$ cat config.mk
export PLATFORM = ihp-sg13g2
export DESIGN_NAME = rr_pulse_arbiter
export DESIGN_NICKNAME = d
export VERILOG_FILES = /design/src/rtl/rr_pulse_arbiter.sv
export SDC_FILE = /design/constraint.sdc
export NUM_CORES = 1
export LEC_CHECK = 0
export BUFFER_PORTS_ARGS = -buffer_cell sg13g2_buf_2
export CAP_MARGIN = 10
export CORE_UTILIZATION = 37
export CTS_CLUSTER_SIZE = 7
export DETAILED_ROUTE_END_ITERATION = 8
export PLACE_DENSITY = 0.61
export RECOVER_POWER = 50
export SYNTH_ARGS = -nofsm -noshare
export SYNTH_HDL_FRONTEND = slang
export SYNTH_SLANG_ARGS = --single-unit
export TNS_END_PERCENT = 30
$ cat constraint.sdc
create_clock -name clk -period 1.93 [get_ports clk]
set_input_delay 0.193 -clock clk [delete_from_list [all_inputs] [get_ports clk]]
set_output_delay 0.193 -clock clk [all_outputs]
set_load 0.1 [all_outputs]
$ cat src/rtl/rr_pulse_arbiter.sv
// -----------------------------------------------------------------------------
// rr_pulse_arbiter
//
// Purpose:
//   Shares one downstream valid/ready channel among TOTAL pulse-driven
//   requesters. Each requester strobes i_rdy[i] for one cycle with a WIDTH-bit
//   word. The word is latched per slot and forwarded downstream in round-robin
//   order. Priority rotates after every transfer, and grants can run
//   back-to-back (one transfer per cycle while i_out_rdy is held high).
//
// Configuration macro:
//   RR_PULSE_ARB_OVERRUN_EN - when defined, builds the sticky per-slot overrun
//                             flags. When undefined, o_overrun is tied to 0
//                             and i_overrun_clr is ignored.
//
// Ports:
//   clk            in   1            system clock, rising edge
//   rst_n          in   1            asynchronous active-low reset
//   i_rdy          in   TOTAL        per-slot one-cycle request strobe
//   i_bus_in       in   TOTAL*WIDTH  request data, slot i = [WIDTH*i +: WIDTH]
//   o_bus_out      out  WIDTH        granted word (registered)
//   o_out_valid    out  1            o_bus_out holds a granted word
//   i_out_rdy      in   1            consumer accepts (transfer = valid & rdy)
//   o_out_selected out  clog2(TOTAL) index of the granted slot (registered)
//   o_busy         out  TOTAL        slot holds an undelivered word
//   o_overrun      out  TOTAL        sticky per-slot overrun flag
//   i_overrun_clr  in   TOTAL        per-slot synchronous overrun clear
// -----------------------------------------------------------------------------
module rr_pulse_arbiter #(
  parameter int TOTAL = 4,
  parameter int WIDTH = 8
) (
  input  logic                       clk,
  input  logic                       rst_n,
  input  logic [TOTAL-1:0]           i_rdy,
  input  logic [TOTAL*WIDTH-1:0]     i_bus_in,
  output logic [WIDTH-1:0]           o_bus_out,
  output logic                       o_out_valid,
  input  logic                       i_out_rdy,
  output logic [$clog2(TOTAL)-1:0]   o_out_selected,
  output logic [TOTAL-1:0]           o_busy,
  output logic [TOTAL-1:0]           o_overrun,
  input  logic [TOTAL-1:0]           i_overrun_clr
);

  localparam int SW = $clog2(TOTAL);

  typedef enum logic [0:0] {
    S_IDLE  = 1'b0,
    S_GRANT = 1'b1
  } state_t;

  state_t           r_state;
  state_t           w_state_n;
  logic [WIDTH-1:0] r_latch   [TOTAL];
  logic [WIDTH-1:0] w_latch_n [TOTAL];
  logic [TOTAL-1:0] r_pend;
  logic [TOTAL-1:0] w_pend_n;
  logic [TOTAL-1:0] w_xfer_oh;
  logic [TOTAL-1:0] w_clr;
  logic [SW-1:0]    r_ptr;
  logic [SW-1:0]    w_ptr_n;
  logic [SW-1:0]    r_sel;
  logic [SW-1:0]    w_sel_n;
  logic [SW-1:0]    w_idx;
  logic [WIDTH-1:0] r_bus_out;
  logic [WIDTH-1:0] w_bus_out_n;
  logic             r_refill;
  logic             w_refill_n;
  logic             w_xfer;
  logic             w_found;

  // A transfer happens when a granted word meets a ready consumer.
  assign w_xfer = (r_state == S_GRANT) && i_out_rdy;

  // Next latch contents: a strobe in this edge bypasses the stored word.
  always_comb begin
    for (int i = 0; i < TOTAL; i++) begin
      if (i_rdy[i]) begin
        w_latch_n[i] = i_bus_in[WIDTH*i +: WIDTH];
      end else begin
        w_latch_n[i] = r_latch[i];
      end
    end
  end

  // One-hot of the slot being transferred on this edge.
  always_comb begin
    w_xfer_oh = '0;
    if (w_xfer) begin
      w_xfer_oh[r_sel] = 1'b1;
    end else begin
      w_xfer_oh = '0;
    end
  end

  // r_refill marks that the granted slot was re-strobed while held by
  // backpressure: its latch now holds a second, not yet delivered word, so
  // the transfer of the old word must not drop the slot's pending bit.
  assign w_clr    = r_refill ? '0 : w_xfer_oh;
  assign w_pend_n = (r_pend & ~w_clr) | i_rdy;
  assign w_ptr_n  = w_xfer ? r_sel : r_ptr;

  // Round-robin search of the next-state pending vector from w_ptr_n+1.
  always_comb begin
    int            idx;
    logic [SW-1:0] cand;
    w_found = 1'b0;
    w_idx   = '0;
    idx     = 0;
    cand    = '0;
    for (int k = 1; k <= TOTAL; k++) begin
      idx  = (int'(w_ptr_n) + k) % TOTAL;
      cand = SW'(idx);
      if (!w_found && w_pend_n[cand]) begin
        w_found = 1'b1;
        w_idx   = cand;
      end else begin
        w_found = w_found;
      end
    end
  end

  // Grant FSM: next state, granted word/index and refill tracking.
  always_comb begin
    w_state_n   = r_state;
    w_sel_n     = r_sel;
    w_bus_out_n = r_bus_out;
    w_refill_n  = r_refill;
    case (r_state)
      S_IDLE: begin
        w_refill_n = 1'b0;
        if (w_found) begin
          w_state_n   = S_GRANT;
          w_sel_n     = w_idx;
          w_bus_out_n = w_latch_n[w_idx];
        end else begin
          w_state_n = S_IDLE;
        end
      end
      S_GRANT: begin
        if (i_out_rdy) begin
          w_refill_n = 1'b0;
          if (w_found) begin
            w_state_n   = S_GRANT;
            w_sel_n     = w_idx;
            w_bus_out_n = w_latch_n[w_idx];
          end else begin
            w_state_n = S_IDLE;
          end
        end else begin
          // Held by backpressure: word and index are frozen.
          w_state_n  = S_GRANT;
          w_refill_n = r_refill | i_rdy[r_sel];
        end
      end
      default: begin
        w_state_n  = S_IDLE;
        w_refill_n = 1'b0;
      end
    endcase
  end

  // State, pointer, pending, latch and output registers.
  always_ff @(posedge clk or negedge rst_n) begin
    if (!rst_n) begin
      r_state   <= S_IDLE;
      r_sel     <= '0;
      r_bus_out <= '0;
      r_pend    <= '0;
      r_ptr     <= SW'(TOTAL - 1);
      r_refill  <= 1'b0;
      for (int i = 0; i < TOTAL; i++) begin
        r_latch[i] <= '0;
      end
    end else begin
      r_state   <= w_state_n;
      r_sel     <= w_sel_n;
      r_bus_out <= w_bus_out_n;
      r_pend    <= w_pend_n;
      r_ptr     <= w_ptr_n;
      r_refill  <= w_refill_n;
      for (int i = 0; i < TOTAL; i++) begin
        r_latch[i] <= w_latch_n[i];
      end
    end
  end

`ifdef RR_PULSE_ARB_OVERRUN_EN
  logic [TOTAL-1:0] r_overrun;
  logic [TOTAL-1:0] w_ov_set;

  // A strobe on a busy slot that is not being transferred overwrites a word.
  assign w_ov_set = i_rdy & r_pend & ~w_xfer_oh;

  // Sticky overrun flags; a set on the same edge as a clear wins.
  always_ff @(posedge clk or negedge rst_n) begin
    if (!rst_n) begin
      r_overrun <= '0;
    end else begin
      r_overrun <= (r_overrun & ~i_overrun_clr) | w_ov_set;
    end
  end

  assign o_overrun = r_overrun;
`else
  logic w_unused_clr;
  assign w_unused_clr = ^i_overrun_clr;
  assign o_overrun    = '0;
`endif

  assign o_out_valid    = (r_state == S_GRANT);
  assign o_bus_out      = r_bus_out;
  assign o_out_selected = r_sel;
  assign o_busy         = r_pend;

endmodule

==> qor.csv, run 1 <==
stage,metric,value,unit
run_status,status,"finished, final reports clean",
drt,drc,0,
clock_tree,clock_sinks,50,
die,core_area,10800,um^2
sta,min_period,1.70,ns
global_routing,grt_pass1_vias,1779,
clock_tree,postCtsSetupBuffers,0,
drt,wire_per_inst,28.5,um
global_routing,grt_overflow,0,
placement,dp_hpwl,5.89,mm
setup_path,critPathTopFamily,compound AO/OA/AOI/OAI gates,
setup_path,endpoint_kind,register,
yosys,yosys_warnings,1,
placement,port_buffers,53,
sta,drv_fanout,0,
setup_path,cp_max_fo,8,
power_and_ir_drop,p_per_area,626,nW/um^2
power_and_ir_drop,p_int,2.10,mW
sta,whs,0.162,ns
sta,setup_tns,0,ns
sta,fin_skew,0.00348,ns
cells_and_area,nets,302,
clock_tree,numCtsBuffers,9,
cells_and_area,area_delta_synth_final,14.8,%
setup_path,crit_path_max_incr_delay,0.26,ns
placement,place.gp.congestion,0.489,
cells_and_area,mostFrequentLayoutCell,dfrbpq_1,
drt,drtIter0Drc,77,
drt,ant_nets,0,
power_and_ir_drop,power.total,3.02,mW
cells_and_area,final_area,4820,um^2
die,nWellTaps,0,
yosys,avgSynthCellArea,22.3,um^2
power_and_ir_drop,p_seq_share,55.3,%
die,die_x,142,um
sta,hold_viol_final,0,
power_and_ir_drop,combPwrFrac,31.1,%
power_and_ir_drop,p_leak,398,nW
yosys,synth_xor_area_share,0,%
setup_path,timing.rr.start,o_out_selected[0]$_DFFE_PN0P_,
yosys,synth-compound-area-share,4.23,%
global_routing,track_usage,5.41,%
setup_path,cp_slowest_cell,dfrbpq_1,
power_and_ir_drop,ir_drop,3.87,mV
setup_path,path_cells,inv_1 -> or3_1 -> a21o_1 -> a221oi_1 -> o21ai_1 -> buf_1 -> mux2_1 -> nor2_1 -> nor3_1,
clock_tree,htreeDepth,3,
clock_tree,cts.repair.resized,0,
global_routing,grt_max_degree,9,
sta,slew_headroom,89.0,%
drt,drt-pass1-iter-count,4,
hold_path,hp-start,i_bus_in[24],
die,die_area,20000,um^2
yosys,yosys.cell_types.count,26,
drt,viasPerCell,5.77,
setup_path,required,2.03,ns
yosys,synthMuxAreaShare,21.6,%
clock_tree,ctsHoldBuffers,0,
power_and_ir_drop,p_sw,919,uW
yosys,netlist_area,4200,um^2
cells_and_area,final_util,44.5,%
die,num_io_pins,62,
clock_tree,root_buffer,buf_4,
setup_path,crit_buf_inv,2,
drt,routed_wl,7.49,mm
sta,grt_setup_unrepaired,no,
drt,vias,1518,
sta,tightest_slew,0.276,ns
clock_tree,clk_latency,0.23,ns
power_and_ir_drop,sw_frac_of_total,30.5,%
yosys,ys_seq_area_share,58.3,%
global_routing,grt_pass1_wl,11.5,mm
clock_tree,cts_tree,built,
sta,setup_viol_count_final,0,
sta,fmax,587,MHz
yosys,synth_seq_cells,50,
global_routing,antenna_found_initial,0,
cells_and_area,drive_gt1_share,22.8,%
clock_tree,cts_buffer_depth,2,
setup_path,crit_type,register to register,
run,maxCapViolCount,0,
yosys,synthSimpleGateAreaFrac,11.1,%
sta,finalMaxSlewViolations,0,
cells_and_area,fillers,664,
setup_path,start_kind,register,
sta,period_share,88.3,%
yosys,synth_cells,188,
cells_and_area,diodes,0,
yosys,synth_comb_area_leader,multiplexers,
die,initial_core_util,38.8,%
die,row_count,27,
die,die_h,142,um
clock_tree,cts.reportedPaths.clkPinSlew,0.05,ns
setup_path,critPathLaunch,o_out_selected[0]$_DFFE_PN0P_,
placement,postPlaceCellArea,4670,um^2
cells_and_area,final_cell_mix,"dfrbpq_1 (50), mux2_1 (48), buf_2 (48)",
hold_path,hold_path.class,primary input to register,
setup_path,arrival,1.81,ns
power_and_ir_drop,power_frac_clock,13.6,%
==> stage by stage <==
stage / instances / setup WS, ns
6_report: 263 / 0.227
5_1_grt: 263 / 0.0538
4_1_cts: 263 / 0.191
3_5_place_dp: 248 / 0.162
3_3_place_gp: 248 / 0.189
2_1_floorplan: 191 / 0.136
==> path summary, 6_finish.rpt <==
| path | slack, ns | depth (start not counted) | to |
|---|---|---|---|
| setup / recovery | 0.23 | 9 | o_bus_out[4]$_DFFE_PN0P_ |
| hold / removal | 0.16 | 2 | r_latch[0]$_DFF_PN0_ |
| setup reg to reg | 0.23 | 9 | o_bus_out[4]$_DFFE_PN0P_ |
| hold reg to reg | 0.32 | 2 | o_bus_out[0]$_DFFE_PN0P_ |
| max in group asynchronous | 1.20 | 3 | r_latch[7]$_DFF_PN0_ |
| min in group asynchronous | 0.20 | 1 | r_latch[9]$_DFF_PN0_ |
==> sequential cells by signal, indices dropped and copies added, names as in the netlist <==
| name | count |
|---|---|
| o_busy | 4 |
| o_out_selected | 2 |
| o_out_valid | 1 |
| o_bus_out | 8 |
| r_latch | 32 |
| r_ptr | 2 |
| r_refill | 1 |
==> area by class of cell <==
| class | count | area, um^2 | area share [%] |
|---|---|---|---|
| Inverter | 6 | 32.7 | 0.677 |
| Clock buffer | 9 | 131 | 2.71 |
| Timing Repair Buffer | 70 | 595 | 12.3 |
| Tie cell | 4 | 29.0 | 0.602 |
| Multi-Input combinational cell | 118 | 1550 | 32.2 |
| Sequential cell | 50 | 2450 | 50.8 |
| Clock inverter | 6 | 32.7 | 0.677 |
==> Yosys cell counts <==
library cell / n / area [um^2]
nand3_1: 2 / 18.1
nor3_1: 6 / 54.4
inv_1: 6 / 32.7
or4_1: 1 / 14.5
tielo: 1 / 7.26
mux2_1: 48 / 871
nand2b_1: 3 / 27.2
o21ai_1: 6 / 54.4
nor2_1: 21 / 152
nor2b_1: 2 / 18.1
nand2b_2: 2 / 29.0
nand2_2: 1 / 10.9
nand3b_1: 3 / 38.1
buf_1: 7 / 50.8
a21o_1: 3 / 38.1
a21oi_1: 3 / 27.2
or2_1: 2 / 18.1
dfrbpq_1: 50 / 2450
nand2_1: 7 / 50.8
a221oi_1: 4 / 58.1
buf_2: 2 / 18.1
mux4_1: 1 / 38.1
or3_1: 2 / 25.4
buf_4: 3 / 43.5
buf_16: 1 / 45.4
and2_1: 1 / 9.07
==> power by group through the flow <==
| stage | Sequential [mW] | Clock (mW) | Combinational, mW |
|---|---|---|---|
| floorplan | 2.04 | 0 | 0.425 |
| global placement | 1.69 | 0 | 0.943 |
| detailed placement | 1.69 | 0 | 0.947 |
| CTS | 1.67 | 0.426 | 0.949 |
| global route | 1.69 | 0.461 | 0.996 |
| finish | 1.67 | 0.411 | 0.938 |
==> logic make-up (layout without fill, tap and decap cells) <==
| kind of cell | after synthesis | count (layout) |
|---|---|---|
| mux | 49 | 49 |
| other cells | 1 | 4 |
| simple gates | 53 | 53 |
| compound gates | 16 | 16 |
| flops | 50 | 50 |
| buf+inv | 19 | 91 |
==> layer usage <==
layer	share of wire (%)	vias to the layer above	GRT usage, %	routed length (um)
Metal5	0	-	0	0
Metal1	-	836	-	-
Metal3	47	12	9.28	3490
Metal4	0.63	0	0	47
Metal2	53	670	12.7	3950
(Power assumes the default switching activity.)
==> run 2: changes to the inputs <==
--- a/config.mk
+++ b/config.mk
@@ -12,6 +12,7 @@
 export DETAILED_ROUTE_END_ITERATION = 8
 export PLACE_DENSITY = 0.61
 export RECOVER_POWER = 50
+export REMOVE_ABC_BUFFERS = 1
 export SYNTH_ARGS = -nofsm -noshare
 export SYNTH_HDL_FRONTEND = slang
 export SYNTH_SLANG_ARGS = --single-unit
==> run 2 against run 1 <==
Against the previous run:
- via count decreased by 1.3%
- sequential share of layout area about the same
- global-route usage increased by 0.051 points
- routed wire length increased by 1.1%
- clock power about the same
- critical endpoint unchanged
==> qor.csv, run 2 (same netlist as run 1, synthesis figures left out) <==
stage,metric,value,unit,change
cells_and_area,final_area,4820,um^2,about the same
global_routing,grt_pass1_wl,11.7,mm,+1.6%
cells_and_area,largest-register,r_latch,,
global_routing,antenna_found_initial,0,,unchanged
cells_and_area,fillers,657,,-1.1%
setup_path,timing.rr.start,o_out_selected[0]$_DFFE_PN0P_,,
drt,ant_nets,0,,unchanged
setup_path,crit_type,register to register,,
clock_tree,cts.reportedPaths.clkPinSlew,0.05,ns,about the same
setup_path,endpoint_kind,register,,
die,nWellTaps,0,,unchanged
global_routing,use_metal3,9.87,%,+0.59 points
drt,vias,1499,,-1.3%
drt,drtIter0Drc,68,,-12%
global_routing,grt_overflow,0,,unchanged
drt,drc,0,,unchanged
global_routing,gr-max-usage-layer,Metal2,,
clock_tree,root_buffer,buf_4,,
placement,place.gp.congestion,0.509,,+3.9%
setup_path,cp_slowest_cell,dfrbpq_1,,
hold_path,min_to,r_latch[22]$_DFF_PN0_,,
sta,fmax,583,MHz,-0.75%
die,core_area,10800,um^2,unchanged
global_routing,grt_pass1_vias,1748,,-1.7%
hold_path,hp-start,i_bus_in[14],,
sta,tightest_slew,0.260,ns,-0.0160 ns
drt,viasPerCell,5.70,,-1.3%
setup_path,start_kind,register,,
drt,routed_wl,7.58,mm,+1.1%
clock_tree,cts_buffer_depth,2,,unchanged
global_routing,track_usage,5.46,%,+0.051 points
drt,wire_per_inst,28.8,um,+1.1%
cells_and_area,diodes,0,,unchanged
global_routing,grtUsagemetal2,12.2,%,-0.53 points
placement,dp_slack,0.187,ns,+0.0253 ns
sta,finalMaxSlewViolations,0,,unchanged
die,die_x,142,um,unchanged
setup_path,cp_max_fo,7,,-1
clock_tree,cts_tree,built,,
drt,drt-pass1-iter-count,4,,unchanged
hold_path,hold_path.class,primary input to register,,
placement,dp_hpwl,6.01,mm,+2.1%
hold_path,worstHoldPathCells,2,,unchanged
setup_path,reg2reg_to,o_bus_out[4]$_DFFE_PN0P_,,
sta,fin_skew,0.00416,ns,+0.000678 ns
die,die_area,20000,um^2,unchanged
setup_path,crit_buf_inv,2,,unchanged
placement,port_buffers,53,,unchanged
power_and_ir_drop,ir_drop,3.74,mV,-3.5%
die,initial_core_util,38.8,%,unchanged
cells_and_area,mostFrequentLayoutCell,dfrbpq_1,,
clock_tree,numCtsBuffers,9,,unchanged
drt,wl_metal4,62,um,+32%
setup_path,rrSetupSlack,0.21,ns,about the same
sta,hold_viol_final,0,,unchanged
setup_path,arrival,1.82,ns,about the same
setup_path,required,2.03,ns,about the same
setup_path,path_cells,inv_1 -> or3_1 -> a21o_1 -> a221oi_1 -> o21ai_1 -> buf_1 -> mux2_1 -> nor2_1 -> nor3_1,,
power_and_ir_drop,p_per_area,627,nW/um^2,+0.14%
power_and_ir_drop,p_leak,399,nW,+0.22%
setup_path,reg2reg_depth,9,,unchanged
clock_tree,clk_latency,0.23,ns,about the same
sta,slew_headroom,89.6,%,+0.64 points
run_status,status,"finished, final reports clean",,
drt,wl_metal2,3.68,mm,-7.0%
clock_tree,htreeDepth,3,,unchanged
clock_tree,postCtsSetupBuffers,0,,unchanged
setup_path,crit_path_max_incr_delay,0.27,ns,about the same
cells_and_area,largest_register_ffs,32,,unchanged
placement,postPlaceCellArea,4670,um^2,about the same
cells_and_area,area_delta_synth_final,14.9,%,about the same
setup_path,critPathTopFamily,compound AO/OA/AOI/OAI gates,,
cells_and_area,final_cell_mix,"dfrbpq_1 (50), buf_2 (49), mux2_1 (48)",,
die,row_count,27,,unchanged
global_routing,metal4_usage,0,%,unchanged
sta,setup_slack,0.214,ns,-0.0129 ns
drt,dr_wl_metal3,3.84,mm,+10%
run,maxCapViolCount,0,,unchanged
die,num_io_pins,62,,unchanged
clock_tree,ctsHoldBuffers,0,,unchanged
cells_and_area,final_util,44.6,%,about the same
sta,grt_setup_unrepaired,no,,
clock_tree,clock_sinks,50,,unchanged
cells_and_area,nets,302,,unchanged
global_routing,grt_max_degree,9,,unchanged
clock_tree,cts.repair.resized,0,,unchanged
die,die_h,142,um,unchanged
sta,period_share,88.9,%,+0.67 points
cells_and_area,drive_gt1_share,23.2,%,+0.38 points
sta,min_period,1.72,ns,+0.0129 ns
sta,drv_fanout,0,,unchanged
sta,setup_viol_count_final,0,,unchanged
-- run 2: cell count changes in the layout (fill, tap and decap cells not counted) --
| cell | change |
|---|---|
| buf_1 | -1 |
| buf_2 | +1 |
-- run 2: report_power, final --
group | switching [mW] | total [mW] | internal (mW)
logic | 0.622 | 0.941 | 0.318
registers | 0.0669 | 1.67 | 1.60
clock network | 0.231 | 0.413 | 0.181
total | 0.921 | 3.02 | 2.10
-- run 2: worst max-delay path by stage --
| stage | startpoint | endpoint | cells after the start |
|---|---|---|---|
| after CTS | o_out_valid$_DFF_PN0_ | o_bus_out[4]$_DFFE_PN0P_ | 9 |
| after detailed placement | i_out_rdy | o_bus_out[6]$_DFFE_PN0P_ | 10 |
| after floorplan | o_out_valid$_DFF_PN0_ | o_bus_out[0]$_DFFE_PN0P_ | 8 |
| after global routing | o_out_selected[0]$_DFFE_PN0P_ | o_bus_out[3]$_DFFE_PN0P_ | 9 |
| after global placement | i_out_rdy | o_bus_out[3]$_DFFE_PN0P_ | 10 |
| final | o_out_selected[0]$_DFFE_PN0P_ | o_bus_out[4]$_DFFE_PN0P_ | 9 |
-- run 2: layer usage --
metal | vias up | part of all wire [%]
Metal4 | 0 | 0.82
Metal5 | - | 0
Metal3 | 12 | 51
Metal2 | 661 | 49
Metal1 | 826 | -
-- run 2: cell type report --
cell class                      count  area (um^2)  area share [%]
Multi-Input combinational cell    118         1550            32.2
Timing Repair Buffer               70          597            12.4
Clock inverter                      6         32.7           0.677
Inverter                            6         32.7           0.677
Tie cell                            4         29.0           0.602
Sequential cell                    50         2450            50.8
Clock buffer                        9          131            2.71
-- run 2: worst register-to-register path: stages, from the launching register on --
cell and delay, ns:
dfrbpq_1 0.27, inv_1 0.11, or3_1 0.16, a21o_1 0.18, a221oi_1 0.18, o21ai_1 0.19, buf_1 0.20, mux2_1 0.18
nor2_1 0.04, nor3_1 0.08
-- run 2: metrics by stage --
stage | hold WS, ns | TNS [ns] | std cells | power, mW
after floorplan | 0.290 | -2.29 | 178 | 2.41
after global placement | 0.303 | 0 | 248 | 2.63
after detailed placement | 0.303 | 0 | 248 | 2.64
after CTS | 0.152 | 0 | 263 | 3.05
after global routing | 0.138 | 0 | 263 | 3.15
final | 0.160 | 0 | 263 | 3.02
==> run 3: changes to the inputs <==
--- a/config.mk
+++ b/config.mk
@@ -5,13 +5,12 @@
 export SDC_FILE = /design/constraint.sdc
 export NUM_CORES = 1
 export LEC_CHECK = 0
-export BUFFER_PORTS_ARGS = -buffer_cell sg13g2_buf_2
+export BUFFER_PORTS_ARGS = -buffer_cell sg13g2_buf_4
 export CAP_MARGIN = 10
 export CORE_UTILIZATION = 37
 export CTS_CLUSTER_SIZE = 7
 export DETAILED_ROUTE_END_ITERATION = 8
 export PLACE_DENSITY = 0.61
-export RECOVER_POWER = 50
 export REMOVE_ABC_BUFFERS = 1
 export SYNTH_ARGS = -nofsm -noshare
 export SYNTH_HDL_FRONTEND = slang
==> run 3 against run 2 <==
Against the previous run:
- sequential share of layout area fell by 2.9 points
- critical endpoint is now o_bus_out[1]$_DFFE_PN0P_
- clock-buffer cell count is the same
- clock power fell by 1%
- critical path depth is the same
- die area unchanged
- register-to-register slack better by 0.04 ns
- via count rose by 1.1%
- setup slack improved by 0.040 ns
- routed wire length is 2.5% higher
==> qor.csv, run 3 (same netlist as run 1, synthesis figures left out) <==
stage,metric,value,unit,change
run_status,status,"finished, final reports clean",,
cells_and_area,final_cell_mix,"buf_4 (62), dfrbpq_1 (50), mux2_1 (48)",,
global_routing,grt_pass1_wl,12.0,mm,+2.1%
cells_and_area,final_area,5120,um^2,+6.1%
setup_path,endpoint_kind,register,,
sta,period_share,86.9,%,-2.1 points
cells_and_area,drive_gt1_share,25.6,%,+2.4 points
clock_tree,root_buffer,buf_4,,
die,row_count,27,,unchanged
cells_and_area,diodes,0,,unchanged
die,die_h,142,um,unchanged
sta,fmax,597,MHz,+2.4%
sta,slew_headroom,89.6,%,about the same
global_routing,antenna_found_initial,0,,unchanged
die,die_area,20000,um^2,unchanged
drt,vias,1515,,+1.1%
die,initial_core_util,38.8,%,unchanged
sta,setup_viol_count_final,0,,unchanged
global_routing,grt_overflow,0,,unchanged
sta,setup_tns,0,ns,unchanged
setup_path,crit_path_max_incr_delay,0.27,ns,about the same
setup_path,required,2.03,ns,about the same
clock_tree,clk_latency,0.23,ns,about the same
die,nWellTaps,0,,unchanged
die,core_area,10800,um^2,unchanged
drt,viasPerCell,5.78,,+1.5%
setup_path,arrival,1.78,ns,-0.04 ns
power_and_ir_drop,p_per_area,603,nW/um^2,-3.8%
clock_tree,numCtsBuffers,9,,unchanged
die,num_io_pins,62,,unchanged
clock_tree,cts_buffer_depth,2,,unchanged
drt,wl_metal2,3.77,mm,+2.4%
clock_tree,cts.reportedPaths.clkPinSlew,0.05,ns,about the same
hold_path,hold_path.class,primary input to asynchronous set/reset pin,,
power_and_ir_drop,p_leak,388,nW,-2.7%
setup_path,cp_slowest_cell,dfrbpq_1,,
sta,drv_fanout,0,,unchanged
clock_tree,ctsHoldBuffers,0,,unchanged
sta,hold_viol_final,0,,unchanged
clock_tree,htreeDepth,3,,unchanged
drt,routed_wl,7.77,mm,+2.5%
setup_path,start_kind,register,,
placement,postPlaceCellArea,4950,um^2,+6.1%
cells_and_area,fillers,638,,-2.9%
die,die_x,142,um,unchanged
clock_tree,cts.repair.resized,0,,unchanged
sta,grt_setup_unrepaired,no,,
drt,drt-pass1-iter-count,4,,unchanged
placement,place.gp.congestion,0.510,,+0.33%
drt,wire_per_inst,29.6,um,+2.9%
global_routing,grt_max_degree,9,,unchanged
run,maxCapViolCount,0,,unchanged
setup_path,crit_type,register to register,,
cells_and_area,area_delta_synth_final,21.8,%,
clock_tree,postCtsSetupBuffers,0,,unchanged
drt,dr_wl_metal3,3.89,mm,+1.5%
global_routing,grt_pass1_vias,1774,,+1.5%
placement,port_buffers,53,,unchanged
power_and_ir_drop,ir_drop,4.07,mV,+9.0%
drt,wl_metal4,105,um,+69%
cells_and_area,largest_register_ffs,32,,unchanged
sta,tightest_slew,0.260,ns,-0.000797 ns
placement,dp_hpwl,6.17,mm,+2.7%
drt,drc,0,,unchanged
cells_and_area,nets,301,,-0.33%
drt,ant_nets,0,,unchanged
global_routing,track_usage,5.59,%,+0.13 points
cells_and_area,final_util,47.3,%,+2.7 points
sta,finalMaxSlewViolations,0,,unchanged
setup_path,path_cells,inv_1 -> or3_1 -> a21o_1 -> a221oi_1 -> o21ai_1 -> buf_2 -> mux2_1 -> nor2_1 -> nor3_1,,
clock_tree,cts_tree,built,,
cells_and_area,mostFrequentLayoutCell,buf_4,,
cells_and_area,largest-register,r_latch,,
sta,fin_skew,0.00311,ns,-0.00105 ns
clock_tree,clock_sinks,50,,unchanged
sta,min_period,1.68,ns,-0.0400 ns
setup_path,cp_max_fo,8,,+1
drt,drtIter0Drc,45,,-34%
-- run 3: worst max-delay path, delay by kind of cell, from the launching register on --
| family | cells | cell delay, ns |
|---|---|---|
| AND/OR/NAND/NOR | 3 | 0.30 |
| buffers and inverters | 2 | 0.29 |
| flip-flops | 1 | 0.27 |
| multiplexers | 1 | 0.16 |
| AO/OA/AOI/OAI | 3 | 0.52 |
-- run 3: metal layers --
| layer | GRT usage [%] | up-vias | share of wire (%) |
|---|---|---|---|
| Metal5 | 0 | - | 0 |
| Metal4 | 0 | 0 | 1.4 |
| Metal3 | 10.4 | 19 | 50 |
| Metal2 | 12.1 | 668 | 48 |
| Metal1 | - | 828 | - |
-- run 3: metrics by stage --
stage / instances / worst slack, ns / hold WS, ns / total power [mW]
finish: 262 / 0.254 / 0.156 / 3.09
global route: 262 / 0.0595 / 0.121 / 3.22
CTS: 262 / 0.198 / 0.136 / 3.12
detailed placement: 247 / 0.195 / 0.306 / 2.71
global placement: 247 / 0.264 / 0.310 / 2.71
floorplan: 178 / -0.285 / 0.290 / 2.41
-- run 3: layout make-up --
class                           instances  area (um^2)  area share [%]
Inverter                                6         32.7           0.638
Tie cell                                4         29.0           0.567
Sequential cell                        50         2450            47.9
Multi-Input combinational cell        118         1550            30.4
Timing Repair Buffer                   69          889            17.4
Clock buffer                            9          131            2.55
Clock inverter                          6         32.7           0.638
-- run 3: path summary, 6_finish.rpt --
kind / start / endpoint / depth (start not counted) / slack, ns
setup / recovery: o_out_selected[0]$_DFFE_PN0P_ / o_bus_out[1]$_DFFE_PN0P_ / 9 / 0.25
hold / removal: rst_n / r_latch[4]$_DFF_PN0_ / 1 / 0.16
setup reg to reg: o_out_selected[0]$_DFFE_PN0P_ / o_bus_out[1]$_DFFE_PN0P_ / 9 / 0.25
hold reg to reg: o_bus_out[5]$_DFFE_PN0P_ / o_bus_out[5]$_DFFE_PN0P_ / 2 / 0.32
max in group asynchronous: rst_n / o_busy[1]$_DFF_PN0_ / 3 / 1.26
min in group clk: i_bus_in[29] / r_latch[5]$_DFF_PN0_ / 2 / 0.16
-- run 3: where the power goes --
part | internal (mW) | total (mW) | switching, mW
Combinational | 0.382 | 1.00 | 0.621
Clock | 0.181 | 0.407 | 0.226
Sequential | 1.60 | 1.68 | 0.0726
Total | 2.17 | 3.09 | 0.919
